File: config.mk
export PLATFORM = asap7
export DESIGN_NAME = rs_stream_syndrome_engine
export DESIGN_NICKNAME = d
export VERILOG_FILES = /design/src/rtl/rs_stream_syndrome_engine_pkg.sv /design/src/rtl/rs_stream_syndrome_engine_gf_mul.sv /design/src/rtl/rs_stream_syndrome_engine.sv
export SDC_FILE = /design/constraint.sdc
export NUM_CORES = 2
export LEC_CHECK = 0
export BUFFER_PORTS_ARGS = -buffer_cell BUFx2_ASAP7_75t_R
export CORE_UTILIZATION = 30
export CORNER = TC
export CTS_CLUSTER_DIAMETER = 40
export DETAILED_ROUTE_END_ITERATION = 10
export SYNTH_ARGS = -nofsm -noshare
export SYNTH_HDL_FRONTEND = slang
export SYNTH_HIERARCHICAL = 1
export SYNTH_MINIMUM_KEEP_SIZE = 0
export SYNTH_SLANG_ARGS = --single-unit
File: constraint.sdc
# times in ps, capacitances in fF
create_clock -name clk -period 970 [get_ports clk]
set_input_delay 97 -clock clk [delete_from_list [all_inputs] [get_ports clk]]
set_output_delay 97 -clock clk [all_outputs]
set_load 2 [all_outputs]
File: src/rtl/rs_stream_syndrome_engine_pkg.sv
// rtl/rs_stream_syndrome_engine_pkg.sv - shared state encoding and defaults for the RS syndrome engine
package rs_stream_syndrome_engine_pkg;

  typedef enum logic [1:0] {
    ST_IDLE = 2'd0,
    ST_INIT = 2'd1,
    ST_RUN  = 2'd2,
    ST_DONE = 2'd3
  } rs_state_e;

  localparam int RS_DEF_SYM_W   = 8;
  localparam int RS_MAX_ERRORS  = 16;

endpackage

File: src/rtl/rs_stream_syndrome_engine_gf_mul.sv
// rtl/rs_stream_syndrome_engine_gf_mul.sv - combinational GF(2^m) multiply reduced by a run-time polynomial
module rs_stream_syndrome_engine_gf_mul #(
  parameter int SYM_W = 8
) (
  input  logic [SYM_W-1:0] a,
  input  logic [SYM_W-1:0] b,
  input  logic [SYM_W:0]   poly,
  output logic [SYM_W-1:0] p
);

  logic [SYM_W-1:0] acc;
  logic [SYM_W-1:0] sh;
  logic [SYM_W:0]   t;

  // Shift-and-add: sh walks a*x^i mod poly; poly[SYM_W] cancels the overflow bit.
  always_comb begin
    acc = '0;
    sh  = a;
    t   = '0;
    for (int i = 0; i < SYM_W; i++) begin
      if (b[i]) acc = acc ^ sh;
      t = {sh, 1'b0};
      if (t[SYM_W]) t = t ^ poly;
      sh = t[SYM_W-1:0];
    end
    p = acc;
  end

endmodule

File: src/rtl/rs_stream_syndrome_engine.sv
// rtl/rs_stream_syndrome_engine.sv - streaming Reed-Solomon syndrome generator, LANES multipliers time-shared over NSYN roots
module rs_stream_syndrome_engine
  import rs_stream_syndrome_engine_pkg::*;
#(
  parameter int SYM_W = RS_DEF_SYM_W,
  parameter int NSYN  = 2 * RS_MAX_ERRORS,
  parameter int LANES = 4,
  parameter int CNT_W = 8
) (
  input  logic                  clk,
  input  logic                  rst_n,
  input  logic                  start,
  input  logic                  abort,
  input  logic [SYM_W:0]        cfg_poly,
  input  logic [SYM_W-1:0]      cfg_alpha,
  input  logic [SYM_W-1:0]      cfg_root0,
  input  logic                  s_valid,
  output logic                  s_ready,
  input  logic [SYM_W-1:0]      s_data,
  input  logic                  s_last,
  output logic                  busy,
  output logic                  syn_valid,
  output logic                  syn_zero,
  output logic [NSYN*SYM_W-1:0] syn_flat,
  output logic [CNT_W-1:0]      sym_count
);

  localparam int G  = NSYN / LANES;
  localparam int GW = (G > 1) ? $clog2(G) : 1;
  localparam int IW = (NSYN > 1) ? $clog2(NSYN) : 1;
  localparam logic [GW-1:0]    G_LAST  = GW'(G - 1);
  localparam logic [IW-1:0]    I_LAST  = IW'(NSYN - 1);
  localparam logic [CNT_W-1:0] CNT_MAX = '1;

  rs_state_e        state_q, state_d;
  logic [SYM_W:0]   poly_q;
  logic [SYM_W-1:0] alpha_q, root0_q, root_last_q, sym_q;
  logic [SYM_W-1:0] root_q [NSYN];
  logic [SYM_W-1:0] syn_q  [NSYN];
  logic [IW-1:0]    init_cnt_q;
  logic [GW-1:0]    g_q;
  logic             proc_q, last_q;

  logic             start_go, accept, grp_end, syn_nz;
  logic [SYM_W-1:0] root_gen, root_next;
  logic [SYM_W-1:0] lane_a [LANES];
  logic [SYM_W-1:0] lane_b [LANES];
  logic [SYM_W-1:0] lane_p [LANES];

  assign start_go  = start && !abort && (state_q == ST_IDLE || state_q == ST_DONE);
  assign s_ready   = (state_q == ST_RUN) && (!proc_q || (g_q == G_LAST && !last_q));
  assign accept    = s_valid && s_ready;
  assign grp_end   = proc_q && (g_q == G_LAST);
  assign busy      = (state_q == ST_INIT) || (state_q == ST_RUN);
  assign root_next = (init_cnt_q == '0) ? root0_q : root_gen;

  rs_stream_syndrome_engine_gf_mul #(.SYM_W(SYM_W)) u_root_gen (
    .a    (root_last_q),
    .b    (alpha_q),
    .poly (poly_q),
    .p    (root_gen)
  );

  // Group g steers syndromes g*LANES .. g*LANES+LANES-1 onto the shared lanes.
  always_comb begin
    for (int k = 0; k < LANES; k++) begin
      lane_a[k] = '0;
      lane_b[k] = '0;
    end
    for (int j = 0; j < NSYN; j++) begin
      if (g_q == GW'(j / LANES)) begin
        lane_a[j % LANES] = syn_q[j];
        lane_b[j % LANES] = root_q[j];
      end
    end
  end

  for (genvar k = 0; k < LANES; k++) begin : g_lane
    rs_stream_syndrome_engine_gf_mul #(.SYM_W(SYM_W)) u_mul (
      .a    (lane_a[k]),
      .b    (lane_b[k]),
      .poly (poly_q),
      .p    (lane_p[k])
    );
  end

  for (genvar j = 0; j < NSYN; j++) begin : g_flat
    assign syn_flat[j*SYM_W +: SYM_W] = syn_q[j];
  end

  always_comb begin
    syn_nz = 1'b0;
    for (int j = 0; j < NSYN; j++) syn_nz = syn_nz | (syn_q[j] != '0);
  end

  always_comb begin
    state_d = state_q;
    if (abort) begin
      state_d = ST_IDLE;
    end else begin
      case (state_q)
        ST_IDLE: if (start)                       state_d = ST_INIT;
        ST_INIT: if (init_cnt_q == I_LAST)        state_d = ST_RUN;
        ST_RUN:  if (grp_end && last_q)           state_d = ST_DONE;
        ST_DONE: if (start)                       state_d = ST_INIT;
        default:                                  state_d = ST_IDLE;
      endcase
    end
  end

  always_ff @(posedge clk or negedge rst_n) begin
    if (!rst_n) begin
      state_q     <= ST_IDLE;
      poly_q      <= '0;
      alpha_q     <= '0;
      root0_q     <= '0;
      root_last_q <= '0;
      sym_q       <= '0;
      init_cnt_q  <= '0;
      g_q         <= '0;
      proc_q      <= 1'b0;
      last_q      <= 1'b0;
      sym_count   <= '0;
      syn_valid   <= 1'b0;
      syn_zero    <= 1'b0;
      for (int j = 0; j < NSYN; j++) begin
        root_q[j] <= '0;
        syn_q[j]  <= '0;
      end
    end else begin
      state_q <= state_d;
      if (abort) begin
        proc_q    <= 1'b0;
        last_q    <= 1'b0;
        g_q       <= '0;
        syn_valid <= 1'b0;
        syn_zero  <= 1'b0;
      end else if (start_go) begin
        poly_q     <= cfg_poly;
        alpha_q    <= cfg_alpha;
        root0_q    <= cfg_root0;
        init_cnt_q <= '0;
        g_q        <= '0;
        proc_q     <= 1'b0;
        last_q     <= 1'b0;
        sym_count  <= '0;
        syn_valid  <= 1'b0;
        syn_zero   <= 1'b0;
        for (int j = 0; j < NSYN; j++) syn_q[j] <= '0;
      end else begin
        case (state_q)
          ST_INIT: begin
            for (int j = 0; j < NSYN; j++) begin
              if (init_cnt_q == IW'(j)) root_q[j] <= root_next;
            end
            root_last_q <= root_next;
            init_cnt_q  <= init_cnt_q + IW'(1);
          end
          ST_RUN: begin
            if (proc_q) begin
              for (int j = 0; j < NSYN; j++) begin
                if (g_q == GW'(j / LANES)) syn_q[j] <= lane_p[j % LANES] ^ sym_q;
              end
            end
            if (accept) begin
              sym_q  <= s_data;
              last_q <= s_last;
              proc_q <= 1'b1;
              g_q    <= '0;
              if (sym_count != CNT_MAX) sym_count <= sym_count + CNT_W'(1);
            end else if (grp_end) begin
              proc_q <= 1'b0;
              g_q    <= '0;
            end else if (proc_q) begin
              g_q <= g_q + GW'(1);
            end
          end
          // Syndromes settle on the edge into DONE, so flag and zero test follow one edge later.
          ST_DONE: begin
            if (!syn_valid) begin
              syn_valid <= 1'b1;
              syn_zero  <= !syn_nz;
            end
          end
          default: ;
        endcase
      end
    end
  end

endmodule

==> flow_summary.toml <==
[timing]
report.final.slew_viol_count = 0
worst_slew_pin_slew_ps = 282
grt_setup_unrepaired = "false"
max-slew-margin-rel_pct = 11.8
post-route-period-util_pct = 96.0
hold_viol_final = 0
setup_slack_after_layout_ps = 39.0
final_period_minus_worst_setup_slack_ps = 931
finalSetupTns_ps = 0
clock-skew-final_ps = 13.1
max_clock_freq_mhz = 1070
setup_violations = 0

[clock_tree]
hold_buffers = 0
clock_sinks = 574
cts_tree = "done"
clk-insertion-delay-late_ps = 94
max-clock-path-buffers = 3
tritoncts.num_buffers = 35
cts.repair.resized = 0
cts.repair_timing.setup_buffer_count = 0
clock_slew_seen_by_the_registers_of_the_worst_setup_and_hold_paths_ps = 19
count_of_h_tree_levels_built_during_cts = 2
clockRootBuffer = "BUFx16f_ASAP7_75t_R"

[finish]
area.growth.synth_to_final_pct = 9.29
fraction_of_layout_instances_using_a_drive_strength_above_1_pct = 32.9
multi_input_comb_area_sq_um = 371
area.sequential_sq_um = 218
final.fill_count = 9586
final_cell_count_no_fill = 5711
num-nets-final = 5302
inserted_diodes = 0
final_core_util_pct = 33.0

[worst_setup_path]
critPathMaxStageDelay_ps = 75
timing.critical_path.to_type = "flip-flop"
setup.worst_path.class = "flip-flop to flip-flop"
critPathMostFrequentCell = "OR3x1_ASAP7_75t_R"
worst-path-buf-inv = 3
worst_setup_startpoint = "g_q[0]"
timing.critical_path.arrival_ps = 1004
r2r-start = "g_q[0]"
worst-r2r-cell-count = 22
worst_path_dominant_cell_family = "simple AND/OR/NAND/NOR gates"
cp_max_fo = 18
slowest_stage = "DFFASRHQNx1_ASAP7_75t_R"
worstPathRequired_ps = 1043
critical_path.startpoint_type = "flip-flop"
cp_num_cells = 22
cp_cell_sequence = "BUFx3 -> OR3x1 -> BUFx3 -> OAI22x1 -> OR4x1 -> INVx1 -> AND5x1 -> OR3x1 -> XOR2x2 -> OR4x1 -> AO21x1 -> AOI21x1 -> OA211x2 -> OR3x1 -> AND2x4 -> AND3x1 -> OA21x2 -> XNOR2x1 -> XOR2x2 -> OR2x2 -> NOR2x1 -> AO21x1"

[grt]
first_global_vias = 41925
track_usage_pct = 10.5
grt.overflow.total = 0
grt_start_max_net_pins = 131
grt_first_pass_wirelength_mm = 29.3

[die]
fp.coreArea_sq_um = 2120
die-height_um = 48.1
io_count = 307
die-area_sq_um = 2320
floorplan.die.width_um = 48.1
floorplan.initialDensity_pct = 30.2
number_of_placement_rows = 170

[place]
dp_cells = 5650
hpwlAfterDp_mm = 15.4
gp_routability_congestion = 0.616
place_worst_setup_slack_ps = 58.1
port_buffers = 305

[hold_path]
hold_path.class = "primary input to flip-flop"
min_delay_path_depth = 2
hold_path.startpoint = "s_data[7]"

[routing]
vias_per_cell = 8.80
detailedRoute.firstPassIterationCount = 5
num_vias = 50242
initial_drc_count = 1162
drt_wl_total_mm = 21.2
final_antenna_net_count = 0
post_drt_wl_per_cell_um = 3.71
drc = 0

[run_status]
run_status = "complete, no violations"

[yosys]
synthCells = 4608
synthesis.area_sq_um = 639
syn_avg_cell_area_sq_um = 0.139
synth-warning-count = 37

[job]
drv_cap = 0
==> area by class of cell <==
type / count / share of cell area [%]
Inverter: 416 / 2.65
Tap cell: 426 / 1.78
Multi-Input combinational cell: 3240 / 53.2
Clock inverter: 9 / 0.267
Timing Repair Buffer: 422 / 4.94
Clock buffer: 50 / 2.41
Tie cell: 574 / 3.60
Sequential cell: 574 / 31.2
==> metal layers <==
metal / wire, um / share of wire (%) / up-vias / track usage (%)
M3: 9770 / 46 / 4323 / 20.1
M6: 21 / 0.099 / 2 / 0.0743
M4: 3160 / 15 / 393 / 4.13
M7: 2 / 0.0094 / - / 0
M2: 7610 / 36 / 28882 / 25.1
M1: - / - / 16630 / -
M5: 621 / 2.9 / 12 / 2.14
==> state kept, by name, summed over array words and instances (netlist names) <==
register	count
syn_flat	256
syn_valid	1
root0_q	8
alpha_q	8
root_q	256
last_q	1
poly_q	8
syn_zero	1
init_cnt_q	5
state_q	2
sym_count	8
root_last_q	8
g_q	3
sym_q	8
proc_q	1
==> final timing paths <==
check,endpoint,slack [ps]
worst min-delay path,sym_q[7],23
min in group asynchronous,syn_flat[15],25
worst min register to register,syn_flat[255],60
worst max register to register,syn_flat[237],39
max in group asynchronous,sym_count[4],678
worst max-delay path,syn_flat[237],39
==> placed cells by master, fill, tap and decap left out, types with 62 or more instances in the layout <==
cell and instances:
TIEHIx1_ASAP7_75t_R 574, DFFASRHQNx1_ASAP7_75t_R 574, NOR2x1_ASAP7_75t_R 104, OAI21x1_ASAP7_75t_R 62, INVx1_ASAP7_75t_R 400, OA21x2_ASAP7_75t_R 426, NAND2x1_ASAP7_75t_R 392, OR3x1_ASAP7_75t_R 153
BUFx3_ASAP7_75t_R 98, XOR2x2_ASAP7_75t_R 72, OR4x1_ASAP7_75t_R 100, OAI22x1_ASAP7_75t_R 451, XNOR2x2_ASAP7_75t_R 359, AND2x2_ASAP7_75t_R 239, AO21x1_ASAP7_75t_R 195, AND3x1_ASAP7_75t_R 199
AND4x1_ASAP7_75t_R 65, BUFx2_ASAP7_75t_R 312
==> metrics by stage <==
stage / hold WS, ps / area, sq um
after floorplan: 57.2 / 664
after global placement: 59.8 / 679
after detailed placement: 60.3 / 679
after CTS: 11.1 / 697
after global routing: 18.5 / 698
final: 23.3 / 698
Power is left out: the tool's default activity adds up to more than one toggle a clock period on the data nets, which glitch-free logic cannot reach.
